## src/rtl/actuator_pkg.sv

```systemverilog
// Shared definitions for the actuator output stage: motor command encoding,
// motor FSM state set and the straight-ahead steering code.
package actuator_pkg;

    localparam logic [1:0] CMD_COAST = 2'b00;
    localparam logic [1:0] CMD_FWD   = 2'b01;
    localparam logic [1:0] CMD_REV   = 2'b10;
    localparam logic [1:0] CMD_BRAKE = 2'b11;

    localparam logic [2:0] STEER_CENTER = 3'd3;

    typedef enum logic [2:0] {
        ST_COAST,
        ST_FWD,
        ST_REV,
        ST_BRAKE,
        ST_DEAD
    } motor_state_t;

    function automatic motor_state_t cmd_to_state(input logic [1:0] cmd);
        motor_state_t st;
        st = ST_COAST;
        case (cmd)
            CMD_COAST: st = ST_COAST;
            CMD_FWD:   st = ST_FWD;
            CMD_REV:   st = ST_REV;
            CMD_BRAKE: st = ST_BRAKE;
        endcase
        return st;
    endfunction

endpackage

```

## src/rtl/servo_pwm_gen.sv

```systemverilog
// Servo pulse generator: free-running frame counter, frame-start latch of the
// steering code and registered width comparator.
module servo_pwm_gen
    import actuator_pkg::*;
#(
    parameter int SERVO_PERIOD = 20000,
    parameter int SERVO_CENTER = 1500,
    parameter int SERVO_STEP   = 150
) (
    input  logic       clk,
    input  logic       rst,
    input  logic [2:0] front_wheel,
    output logic       servo_pwm
);

    localparam int SCW = $clog2(SERVO_PERIOD);

    logic [SCW-1:0] scnt;
    logic [SCW-1:0] width_q;
    logic [SCW-1:0] width_new;
    logic [SCW-1:0] width_eff;
    logic           frame_start;

    // Code 7 is folded onto straight ahead; offset math is signed.
    function automatic logic [SCW-1:0] steer_width(input logic [2:0] code);
        logic signed [31:0] delta;
        logic signed [31:0] w;
        if (code == 3'd7) begin
            delta = 32'sd0;
        end else begin
            delta = $signed({29'd0, code}) - $signed({29'd0, STEER_CENTER});
        end
        w = SERVO_CENTER + delta * SERVO_STEP;
        return SCW'(w);
    endfunction

    assign frame_start = (scnt == '0);
    assign width_new   = steer_width(front_wheel);
    // The new width must already apply on the frame-start compare itself.
    assign width_eff   = frame_start ? width_new : width_q;

    always_ff @(posedge clk or negedge rst) begin
        if (!rst) begin
            scnt      <= '0;
            width_q   <= '0;
            servo_pwm <= 1'b0;
        end else begin
            if (scnt == SCW'(SERVO_PERIOD - 1)) begin
                scnt <= '0;
            end else begin
                scnt <= scnt + 1'b1;
            end
            if (frame_start) begin
                width_q <= width_new;
            end
            servo_pwm <= (scnt < width_eff);
        end
    end

endmodule

```

## src/rtl/actuator_drive.sv

```systemverilog
// Actuator output stage: servo PWM plus H-bridge drive with dead time on polarity
// change. Optional motor soft-start ramp enabled by ACTUATOR_SOFT_START_EN.
module actuator_drive
    import actuator_pkg::*;
#(
    parameter int SERVO_PERIOD = 20000,
    parameter int SERVO_CENTER = 1500,
    parameter int SERVO_STEP   = 150,
    parameter int MOTOR_PERIOD = 100,
    parameter int MOTOR_DUTY   = 60,
    parameter int DEAD_CYCLES  = 10
) (
    input  logic       clk,
    input  logic       rst,
    input  logic [2:0] front_wheel,
    input  logic [1:0] motor,
    output logic       servo_pwm,
    output logic       motor_a,
    output logic       motor_b,
    output logic       reversing
);

    localparam int MCW = $clog2(MOTOR_PERIOD);
    localparam int DW  = MCW + 1;
    localparam int DTW = (DEAD_CYCLES > 1) ? $clog2(DEAD_CYCLES) : 1;
    localparam logic [DTW-1:0] DEAD_LOAD = DTW'(DEAD_CYCLES - 1);

    if ((SERVO_CENTER < 3 * SERVO_STEP) ||
        (SERVO_CENTER + 3 * SERVO_STEP >= SERVO_PERIOD)) begin : g_bad_servo
        $error("actuator_drive: servo width range does not fit the frame");
    end
    if ((MOTOR_PERIOD < 2) || (MOTOR_DUTY < 0) || (MOTOR_DUTY > MOTOR_PERIOD)) begin : g_bad_motor
        $error("actuator_drive: motor duty out of range");
    end
    if (DEAD_CYCLES < 1) begin : g_bad_dead
        $error("actuator_drive: DEAD_CYCLES must be at least 1");
    end

    servo_pwm_gen #(
        .SERVO_PERIOD (SERVO_PERIOD),
        .SERVO_CENTER (SERVO_CENTER),
        .SERVO_STEP   (SERVO_STEP)
    ) u_servo (
        .clk         (clk),
        .rst         (rst),
        .front_wheel (front_wheel),
        .servo_pwm   (servo_pwm)
    );

    logic [1:0]     cmd_p0;
    motor_state_t   cmd_state;
    motor_state_t   state;
    motor_state_t   state_nxt;
    logic [DTW-1:0] dead_tmr;
    logic [DTW-1:0] dead_tmr_nxt;
    logic [MCW-1:0] mcnt;
    logic           mcnt_wrap;
    logic [DW-1:0]  duty;
    logic           pwm;
    logic           a_nxt;
    logic           b_nxt;

    assign cmd_state = cmd_to_state(cmd_p0);
    assign mcnt_wrap = (mcnt == MCW'(MOTOR_PERIOD - 1));
    assign pwm       = ({1'b0, mcnt} < duty);

`ifdef ACTUATOR_SOFT_START_EN
    logic [DW-1:0] duty_q;

    // Held at zero outside FWD/REV, so every entry into a drive state starts the ramp from 0.
    always_ff @(posedge clk or negedge rst) begin
        if (!rst) begin
            duty_q <= '0;
        end else if ((state != ST_FWD) && (state != ST_REV)) begin
            duty_q <= '0;
        end else if (mcnt_wrap && (duty_q < DW'(MOTOR_DUTY))) begin
            duty_q <= duty_q + 1'b1;
        end
    end

    assign duty = duty_q;
`else
    assign duty = DW'(MOTOR_DUTY);
`endif

    always_comb begin
        state_nxt    = state;
        dead_tmr_nxt = dead_tmr;
        case (state)
            ST_COAST: begin
                state_nxt = cmd_state;
            end
            ST_DEAD: begin
                if (cmd_state == ST_COAST) begin
                    state_nxt = ST_COAST;
                end else if (dead_tmr == '0) begin
                    state_nxt = cmd_state;
                end else begin
                    dead_tmr_nxt = dead_tmr - 1'b1;
                end
            end
            default: begin
                if (cmd_state == ST_COAST) begin
                    state_nxt = ST_COAST;
                end else if (cmd_state != state) begin
                    state_nxt    = ST_DEAD;
                    dead_tmr_nxt = DEAD_LOAD;
                end
            end
        endcase
    end

    always_comb begin
        a_nxt = 1'b0;
        b_nxt = 1'b0;
        case (state)
            ST_FWD:   a_nxt = pwm;
            ST_REV:   b_nxt = pwm;
            ST_BRAKE: begin
                a_nxt = 1'b1;
                b_nxt = 1'b1;
            end
            default: begin
                a_nxt = 1'b0;
                b_nxt = 1'b0;
            end
        endcase
    end

    // Stage p0: command capture; stage p1: state; stage p2: registered pins.
    always_ff @(posedge clk or negedge rst) begin
        if (!rst) begin
            cmd_p0    <= CMD_COAST;
            state     <= ST_COAST;
            dead_tmr  <= '0;
            mcnt      <= '0;
            motor_a   <= 1'b0;
            motor_b   <= 1'b0;
            reversing <= 1'b0;
        end else begin
            cmd_p0    <= motor;
            state     <= state_nxt;
            dead_tmr  <= dead_tmr_nxt;
            mcnt      <= mcnt_wrap ? '0 : mcnt + 1'b1;
            motor_a   <= a_nxt;
            motor_b   <= b_nxt;
            reversing <= (state == ST_DEAD);
        end
    end

endmodule

```

## config.mk

```make
export PLATFORM = asap7
export DESIGN_NAME = actuator_drive
export DESIGN_NICKNAME = d
export VERILOG_FILES = /design/src/rtl/actuator_pkg.sv /design/src/rtl/servo_pwm_gen.sv /design/src/rtl/actuator_drive.sv
export SDC_FILE = /design/constraint.sdc
export NUM_CORES = 1
export LEC_CHECK = 0
export BUFFER_PORTS_ARGS = -buffer_cell BUFx2_ASAP7_75t_R
export CAP_MARGIN = 30
export CORE_MARGIN = 2.5
export CORE_UTILIZATION = 45
export CORNER = TC
export DETAILED_ROUTE_END_ITERATION = 7
export HOLD_SLACK_MARGIN = 15.0
export SLEW_MARGIN = 10
export SYNTH_ARGS = -nofsm -noshare
export SYNTH_HDL_FRONTEND = slang
export SYNTH_SLANG_ARGS = --single-unit
```

## constraint.sdc

```tcl
# times in ps, capacitances in fF
create_clock -name clk -period 498 [get_ports clk]
set_input_delay 74.7 -clock clk [delete_from_list [all_inputs] [get_ports clk]]
set_output_delay 74.7 -clock clk [all_outputs]
set_load 0.5 [all_outputs]
```

==> flow_summary_export.csv, run 1 <==
group,metric,value,unit
place,dp_hpwl,452,um
cts,clockBufferDepth,2,
timing,fin_tns_setup,0,ps
cts,clock_sinks,50,
route,ant_nets,0,
power_and_ir_drop,power,234,uW
timing,fmax,2510,MHz
worst_setup_path,path_cells,"OR5x1 -> OR5x1 -> OR3x1 -> OR3x1 -> OR2x2 -> XOR2x2 -> AND2x4",
place,numPortBuffers,10,
cts,cts_setup_buffers,0,
logic_synthesis,synth-main-ff-cell,"DFFASRHQNx1",
logic_synthesis,netlist_instances,252,
timing,drv_slew,0,
global_route,grt_pass1_vias,2181,
cts,cts_tree,"done",
worst_setup_path,r2r-start,"u_servo.scnt[1]",
cts,cts_buffers,5,
timing,slew_headroom,0.287,
power_and_ir_drop,switching_power,84.2,uW
worst_setup_path,rr_endpoint,"u_servo.scnt[14]",
layout,drive_gt1_frac,0.272,
route,drt-initial-drc-count,80,
layout,syn2layout_area_growth,11.9,%
power_and_ir_drop,p_leak,0.0308,uW
floorplanning,die_w,14.4,um
logic_synthesis,synth_warnings,1,
place,gp_congestion,0.568,
route,via_per_inst,6.46,
timing,rsz0062_at_grt,"false",
hold_path,hold_start,"motor[1]",
power_and_ir_drop,p_comb_frac,0.251,
global_route,grt.total_usage,0.0377,
worst_setup_path,critPathLaunchType,"flop",
worst_setup_path,crit_buf_inv,0,
layout,nets,315,
logic_synthesis,syn-cell-area,39.4,sq um
worst_setup_path,worst_path_dominant_cell_family,"simple AND/OR/NAND/NOR gates",
floorplanning,dieArea,206,sq um
floorplanning,pin_count,11,
status,outcome,"completed",
hold_path,hp-class,"in2reg",
route,drtPass1Iterations,2,
route,wl_per_cell,1.66,um
cts,insertion_delay,59,ps
hold_path,hold_end,"cmd_p0[1]",
floorplanning,core_region_area,82.8,sq um
global_route,grt_pass1_wl,1060,um
worst_setup_path,rrSetupSlack,99,ps
power_and_ir_drop,ir_drop,1720,uV
worst_setup_path,cpPeakStageDelay,93,ps
layout,multi_input_area,18.1,sq um
timing,worstMarginPinSlew,228,ps
cts,clk_pin_slew_worst_paths,49,ps
power_and_ir_drop,power.density,5300,mW/mm^2
floorplanning,num_rows,33,
cts,htree_levels,2,
cts,root_buffer,"BUFx2",
timing,hold_viol,0,
worst_setup_path,cp-end-kind,"flop",
power_and_ir_drop,switching_share,0.360,
worst_setup_path,worstSetupPathType,"reg2reg",
logic_synthesis,synth-seq-area-share,0.481,
power_and_ir_drop,p_seq_frac,0.485,
timing,skew,6.75,ps
hold_path,worstHoldPathCells,2,
logic_synthesis,synth_top_area_frac,0.481,
layout,mostFrequentLayoutCells,"DFFASRHQNx1 (50), TIEHIx1 (50), INVx1 (28)",
layout,seqCellArea,19.0,sq um
cts,cts_hold_buf,2,
logic_synthesis,synth_area_leaders,"DFFASRHQNx1 (48%), XOR2x2 (6.1%), OR3x1 (3.3%), INVx1 (3.1%), OR2x2 (2.7%)",
route,vias,2423,
logic_synthesis,synth.avg_cell_area,0.157,sq um
cts,post_cts_resized,0,
layout,nFillCells,457,
power_and_ir_drop,p_int,150,uW
worst_setup_path,crit_path_top_delay_cell,"DFFASRHQNx1",
timing,period_needed,399,ps
route,drc,0,
global_route,grt.overflow.total,0,
timing,setup-violations-final,0,
logic_synthesis,synth-seq-cells,50,
logic_synthesis,synth_cell_type_count,37,
logic_synthesis,yosysTopAreaCell,"DFFASRHQNx1",
global_route,grt_max_degree,51,
job,drv_cap,0,
route,routed_wl,624,um
timing,finalCritPeriodShare,0.800,
logic_synthesis,synth-async-reset-ratio,1.00,
worst_setup_path,worst_r2r_path_depth,7,
power_and_ir_drop,power.share.clock,0.264,
place,dp_slack,106,ps
floorplanning,start_util,0.477,
timing,postLayoutSetupSlackWorst,99.4,ps
floorplanning,dieHeight,14.4,um
layout,diodes,0,
worst_setup_path,path_max_fanout,7,
worst_setup_path,critPathArrivalTime,443,ps
layout,final_util,0.533,
worst_setup_path,required,543,ps
-- layout make-up --
cell class,instances,area share
clock buffers,6,0.0129
clock inverters,2,0.00429
inverters,28,0.0277
multi-input cells,160,0.411
flip-flops and latches,50,0.429
well taps,66,0.0436
tie cells,50,0.0495
repair buffers,13,0.0218
-- registers in the layout, summed over array words and instances, names as in the netlist --
register,count
mcnt,7
motor_b,1
state,3
u_servo.width_q,15
reversing,1
u_servo.scnt,15
motor_a,1
dead_tmr,4
cmd_p0,2
u_servo.servo_pwm,1
-- power by group through the flow --
stage / clock network [uW] / registers, uW / logic [uW]
2_1_floorplan: 0 / 113 / 54.4
3_3_place_gp: 0 / 117 / 58.1
3_5_place_dp: 0 / 117 / 58.7
4_1_cts: 62.9 / 114 / 59.1
5_1_grt: 66.2 / 115 / 62.8
6_report: 61.8 / 114 / 58.7
-- kinds of logic after synthesis --
family	count (synthesis)	share of synthesized area
flops	50	0.481
other cells	1	0.00111
buf+inv	41	0.0584
simple gates	83	0.198
compound gates	58	0.184
xor+xnor	19	0.0773
-- metrics by stage --
step / cell area, sq um / hold slack (ps) / cells
floorplan: 41.6 / 53.5 / 301
global placement: 43.2 / 55.7 / 365
detailed placement: 43.2 / 56.8 / 365
CTS: 44.1 / 20.8 / 375
global route: 44.1 / 16.5 / 375
finish: 44.1 / 22.7 / 375
-- cells in the mapped netlist, types with 2 or more instances --
library cell  count
AND2x2           10
AND3x1           11
AND4x1            4
AO21x1            9
AO221x1           3
AO22x1            2
AO32x1            2
AOI21x1           7
AOI22x1           2
BUFx2            10
DFFASRHQNx1      50
INVx1            28
NAND2x1          10
NOR2x1            9
OA211x2           6
OA21x2            7
OA222x2           2
OA22x2            2
OAI21x1           8
OAI22x1           4
OR2x2            12
OR3x1            15
OR4x1             4
OR5x1             5
XNOR2x2           4
XOR2x2           15
-- worst max-delay path by stage --
stage                               start                 to  cells past startpoint
after floorplan           u_servo.scnt[1]   u_servo.scnt[14]                      8
after global placement    u_servo.scnt[9]  u_servo.servo_pwm                      7
after detailed placement  u_servo.scnt[9]  u_servo.servo_pwm                      7
after CTS                 u_servo.scnt[1]   u_servo.scnt[14]                      7
after global routing      u_servo.scnt[9]  u_servo.servo_pwm                      7
final                     u_servo.scnt[1]   u_servo.scnt[14]                      7
-- metal layers --
layer / vias to the layer above / track usage / wire (um)
M2: 1381 / 0.0905 / 260
M6: 0 / 0 / 0
M7: - / 0 / 0
M1: 933 / - / -
M3: 94 / 0.0708 / 308
M4: 15 / 0.0108 / 37
M5: 0 / 0.0113 / 17
(Power assumes the default switching activity.)
==> inputs of run 2 (changes only) <==
Settings changed: PLACE_DENSITY from default to 0.66.
Clock period 498 ps to 340 ps, I/O delays scaled along.
==> flow_summary_export.csv, run 2 (synthesis results as in run 1) <==
group,metric,value,unit
status,outcome,"complete, but fails checks",
status,violations,"setup timing",
floorplanning,core_region_area,82.8,sq um
floorplanning,start_util,0.477,
route,vias,2560,
cts,htree_levels,2,
place,gp_congestion,0.550,
layout,drive_gt1_frac,0.359,
place,dp_hpwl,493,um
global_route,grt.total_usage,0.0377,
cts,clk_pin_slew_worst_paths,49,ps
route,ant_nets,0,
power_and_ir_drop,power,340,uW
timing,fin_tns_setup,-7.34,ps
global_route,grt_max_degree,51,
cts,cts_buffers,5,
power_and_ir_drop,power.density,7150,mW/mm^2
cts,root_buffer,"BUFx2",
place,post_dp_cell_area,45.5,sq um
route,drc,0,
cts,clock_sinks,50,
worst_setup_path,critPathLaunchType,"flop",
route,wl_m3,315,um
floorplanning,die_w,14.4,um
layout,nets,351,
place,numPortBuffers,10,
global_route,grt_pass1_wl,1060,um
route,wl_m4,39,um
timing,period_needed,347,ps
worst_setup_path,critPathArrivalTime,392,ps
layout,reg_top3,"u_servo.scnt: 15 flops, u_servo.width_q: 15 flops, mcnt: 7 flops",
timing,skew,7.14,ps
timing,drv_slew,0,
route,via_per_inst,6.23,
timing,rsz0062_at_grt,"true",
route,topRoutingLayerUsed,"M5",
timing,hold_viol,0,
layout,mostFrequentLayoutCells,"DFFASRHQNx1 (50), TIEHIx1 (50), BUFx3 (30)",
floorplanning,dieArea,206,sq um
timing,worstMarginPinSlew,216,ps
global_route,grt_pass1_vias,2296,
global_route,grt.overflow.total,0,
timing,setup-violations-final,1,
worst_setup_path,worstSetupPathType,"reg2reg",
route,drtPass1Iterations,2,
layout,final_area,47.5,sq um
route,wl_m2,283,um
job,drv_cap,0,
timing,slew_headroom,0.324,
layout,syn2layout_area_growth,20.5,%
route,routed_wl,652,um
place,dp_slack,-0.277,ps
timing,finalCritPeriodShare,1.02,
cts,insertion_delay,59,ps
hold_path,hp-class,"in2async",
place,dp_cells,390,
layout,diodes,0,
floorplanning,dieHeight,14.4,um
power_and_ir_drop,ir_drop,1880,uV
timing,postLayoutSetupSlackWorst,-7.34,ps
cts,cts_tree,"done",
layout,fin_cells,411,
worst_setup_path,required,384,ps
floorplanning,pin_count,11,
cts,clockBufferDepth,2,
route,wl_per_cell,1.59,um
route,drt-initial-drc-count,64,
timing,fmax,2880,MHz
floorplanning,num_rows,33,
worst_setup_path,cp-end-kind,"flop",
worst_setup_path,path_max_fanout,3,
power_and_ir_drop,p_leak,0.0379,uW
[run 2: cell count changes in the layout (fill, tap and decap cells not counted), sizes merged]
cell	delta
BUF	+35
AND5	+1
[run 2: timing repair]
action,CTS,global route
endpoints found under the hold margin,2,0
pin swaps,0,1
resized for setup,0,5
setup endpoints to repair,1,2
setup buffers,4,1
gates cloned,0,2
hold buffers,6,0
[run 2: path summary, 6_finish.rpt]
kind                                       to  slack [ps]  depth (start not counted)                from
min                                   mcnt[3]          26                          1                 rst
min in group clk           u_servo.width_q[1]          32                          3      front_wheel[0]
max reg2reg                  u_servo.scnt[14]          -7                          8     u_servo.scnt[1]
min reg2reg                u_servo.width_q[2]          57                          1  u_servo.width_q[2]
max in group asynchronous  u_servo.width_q[0]         263                          1                 rst
max                          u_servo.scnt[14]          -7                          8     u_servo.scnt[1]
[run 2: final cells by class]
cell class                 instances  area (sq um)
timing repair buffer              48          4.01
sequential                        50          19.0
tie                               50          2.19
clock buffer                       6         0.539
tap                               66          1.92
inverter                          28          1.22
multi-input combinational        161          18.5
fill                             458          35.2
clock inverter                     2         0.204
[run 2: power breakdown]
group	internal, uW	switching [uW]	leakage, uW
logic	41.6	45.2	0.0288
registers	148	18.7	0.00830
clock network	28.6	57.9	0.000836
[run 2: per-stage QoR]
stage	util	hold WS [ps]
final	0.574	26.2
after global routing	0.574	28.2
after CTS	0.568	29.7
after detailed placement	0.550	56.6
after global placement	0.550	56.6
after floorplan	-	29.8
[run 2: worst max-delay path, cell delays in order, from the launching register on]
cell and delay (ps):
DFFASRHQNx1 75, BUFx3 26, OR5x1 41, OR5x1 46
OR3x1 36, OR3x1 33, OR2x2 25, XOR2x2 34
AND2x4 18
[run 2: metal layers]
layer,vias up,GRT usage
M1,1009,-
M2,1449,0.0921
M3,88,0.0709
M4,14,0.0106
M5,0,0.00941
M6,0,0
M7,-,0
==> inputs of run 3 (changes only) <==
Settings changed: BUFFER_PORTS_ARGS -buffer_cell BUFx2_ASAP7_75t_R to default, DONT_BUFFER_PORTS from default to 1, PLACE_DENSITY 0.66 to 0.61.
==> flow_summary_export.csv, run 3 (synthesis results as in run 1) <==
group,metric,value,unit
route,vias,2627,
route,wl_per_cell,1.67,um
power_and_ir_drop,p_leak,0.0371,uW
worst_setup_path,crit_path_top_delay_cell,"DFFASRHQNx1",
floorplanning,num_rows,33,
power_and_ir_drop,power.density,7180,mW/mm^2
floorplanning,die_w,14.4,um
hold_path,hp-class,"in2reg",
route,drtPass1Iterations,4,
place,dp_hpwl,492,um
job,drv_cap,0,
timing,rsz0062_at_grt,"true",
cts,root_buffer,"BUFx2",
status,outcome,"complete, but fails checks",
route,wl_m2,284,um
route,drc,0,
floorplanning,pin_count,11,
layout,fin_cells,406,
floorplanning,start_util,0.477,
route,wl_m4,45,um
route,routed_wl,678,um
power_and_ir_drop,power,338,uW
timing,drv_slew,0,
layout,final_util,0.569,
power_and_ir_drop,switching_power,121,uW
timing,period_needed,342,ps
route,topRoutingLayerUsed,"M5",
timing,skew,5.88,ps
power_and_ir_drop,p_seq_frac,0.493,
layout,nets,346,
layout,reg_top3,"u_servo.scnt: 15 flops, u_servo.width_q: 15 flops, mcnt: 7 flops",
timing,setup-violations-final,1,
global_route,grt_pass1_wl,1130,um
timing,postLayoutSetupSlackWorst,-2.38,ps
power_and_ir_drop,switching_share,0.358,
global_route,grt_max_degree,51,
global_route,grt.overflow.total,0,
place,numPortBuffers,0,
cts,insertion_delay,58,ps
timing,finalCritPeriodShare,1.01,
layout,final_area,47.1,sq um
layout,drive_gt1_frac,0.350,
place,post_dp_cell_area,45.0,sq um
cts,cts_buffers,5,
power_and_ir_drop,p_comb_frac,0.244,
timing,fmax,2920,MHz
layout,diodes,0,
cts,cts_tree,"done",
power_and_ir_drop,p_int,217,uW
timing,worstMarginPinSlew,214,ps
floorplanning,core_region_area,82.8,sq um
floorplanning,dieHeight,14.4,um
power_and_ir_drop,power.share.clock,0.263,
worst_setup_path,worst_path_dominant_cell_family,"simple AND/OR/NAND/NOR gates",
cts,clk_pin_slew_worst_paths,47,ps
route,wl_m3,334,um
cts,clock_sinks,50,
cts,htree_levels,2,
worst_setup_path,critPathArrivalTime,386,ps
status,violations,"setup timing",
worst_setup_path,path_cells,"BUFx3 -> OR5x1 -> OR5x1 -> OR3x1 -> OR3x1 -> OR2x2 -> XOR2x2 -> AND2x4",
cts,clockBufferDepth,2,
place,dp_slack,0.141,ps
layout,mostFrequentLayoutCells,"DFFASRHQNx1 (50), TIEHIx1 (50), BUFx3 (31)",
timing,hold_viol,0,
place,dp_cells,383,
place,gp_congestion,0.557,
layout,syn2layout_area_growth,19.5,%
worst_setup_path,crit_buf_inv,1,
floorplanning,dieArea,206,sq um
worst_setup_path,cp-end-kind,"flop",
route,ant_nets,0,
timing,slew_headroom,0.330,
layout,nFillCells,453,
worst_setup_path,path_max_fanout,3,
worst_setup_path,cpPeakStageDelay,74,ps
route,via_per_inst,6.47,
power_and_ir_drop,ir_drop,2210,uV
route,drt-initial-drc-count,82,
global_route,grt.total_usage,0.0404,
global_route,grt_pass1_vias,2322,
worst_setup_path,worstSetupPathType,"reg2reg",
worst_setup_path,required,383,ps
worst_setup_path,critPathLaunchType,"flop",
==> run 3: changes by cell type in the layout (fill, tap and decap cells not counted) <==
cell,previous run,this run
BUFx8,1,0
BUFx3,30,31
AND3x2,2,1
BUFx2,22,17
AND3x1,9,10
OR3x2,0,1
OR3x1,15,14
INVx5,0,1
BUFx10,0,1
BUFx6f,1,0
INVx6,1,0
==> run 3: final cells by class <==
cell class              instances  area, sq um  share of cell area
flip-flops and latches         50         19.0               0.402
clock inverters                 2        0.190             0.00402
inverters                      28         1.22              0.0260
tie cells                      50         2.19              0.0464
well taps                      66         1.92              0.0408
repair buffers                 43         3.59              0.0761
multi-input cells             161         18.5               0.392
clock buffers                   6        0.569              0.0121
==> run 3: metrics by stage <==
step	hold WS, ps	setup TNS [ps]
2_1_floorplan	29.8	-32.5
3_3_place_gp	31.4	0
3_5_place_dp	31.6	0
4_1_cts	15.6	-5.25
5_1_grt	15.3	-18.2
6_report	17.3	-2.38
==> run 3: repair_timing <==
action / CTS / global route
cloned: 1 / 0
hold buffers: 10 / 2
pin swaps: 5 / 1
setup endpoints to repair: 2 / 2
hold endpoints to repair: 58 / 2
setup buffers: 2 / 0
gates resized for setup: 3 / 2
==> run 3: path summary, 6_finish.rpt <==
kind | from | endpoint | slack (ps) | cells past startpoint
setup / recovery | u_servo.scnt[2] | u_servo.scnt[14] | -2 | 8
hold / removal | front_wheel[1] | u_servo.width_q[2] | 17 | 3
setup reg to reg | u_servo.scnt[2] | u_servo.scnt[14] | -2 | 8
hold reg to reg | u_servo.width_q[3] | u_servo.width_q[3] | 56 | 1
max in group asynchronous | rst | u_servo.width_q[0] | 267 | 1
min in group asynchronous | rst | motor_a | 30 | 1
==> run 3: worst register-to-register path: stages, from the launching register on <==
cell and delay, ps:
DFFASRHQNx1 74, BUFx3 26, OR5x1 45, OR5x1 44, OR3x1 33, OR3x1 31, OR2x2 25, XOR2x2 33
AND2x4 18
==> run 3: power by group through the flow <==
stage / Clock, uW / Combinational, uW / Sequential (uW)
detailed placement: 0 / 76.4 / 172
finish: 89.0 / 82.5 / 167
global placement: 0 / 75.5 / 171
global route: 97.0 / 87.2 / 169
CTS: 91.0 / 82.4 / 167
floorplan: 0 / 79.6 / 165
==> run 3: per-layer routing <==
layer / vias up / track usage
M1: 999 / -
M2: 1505 / 0.0961
M3: 109 / 0.0789
M4: 14 / 0.0119
M5: 0 / 0.00826
M6: 0 / 0
M7: - / 0
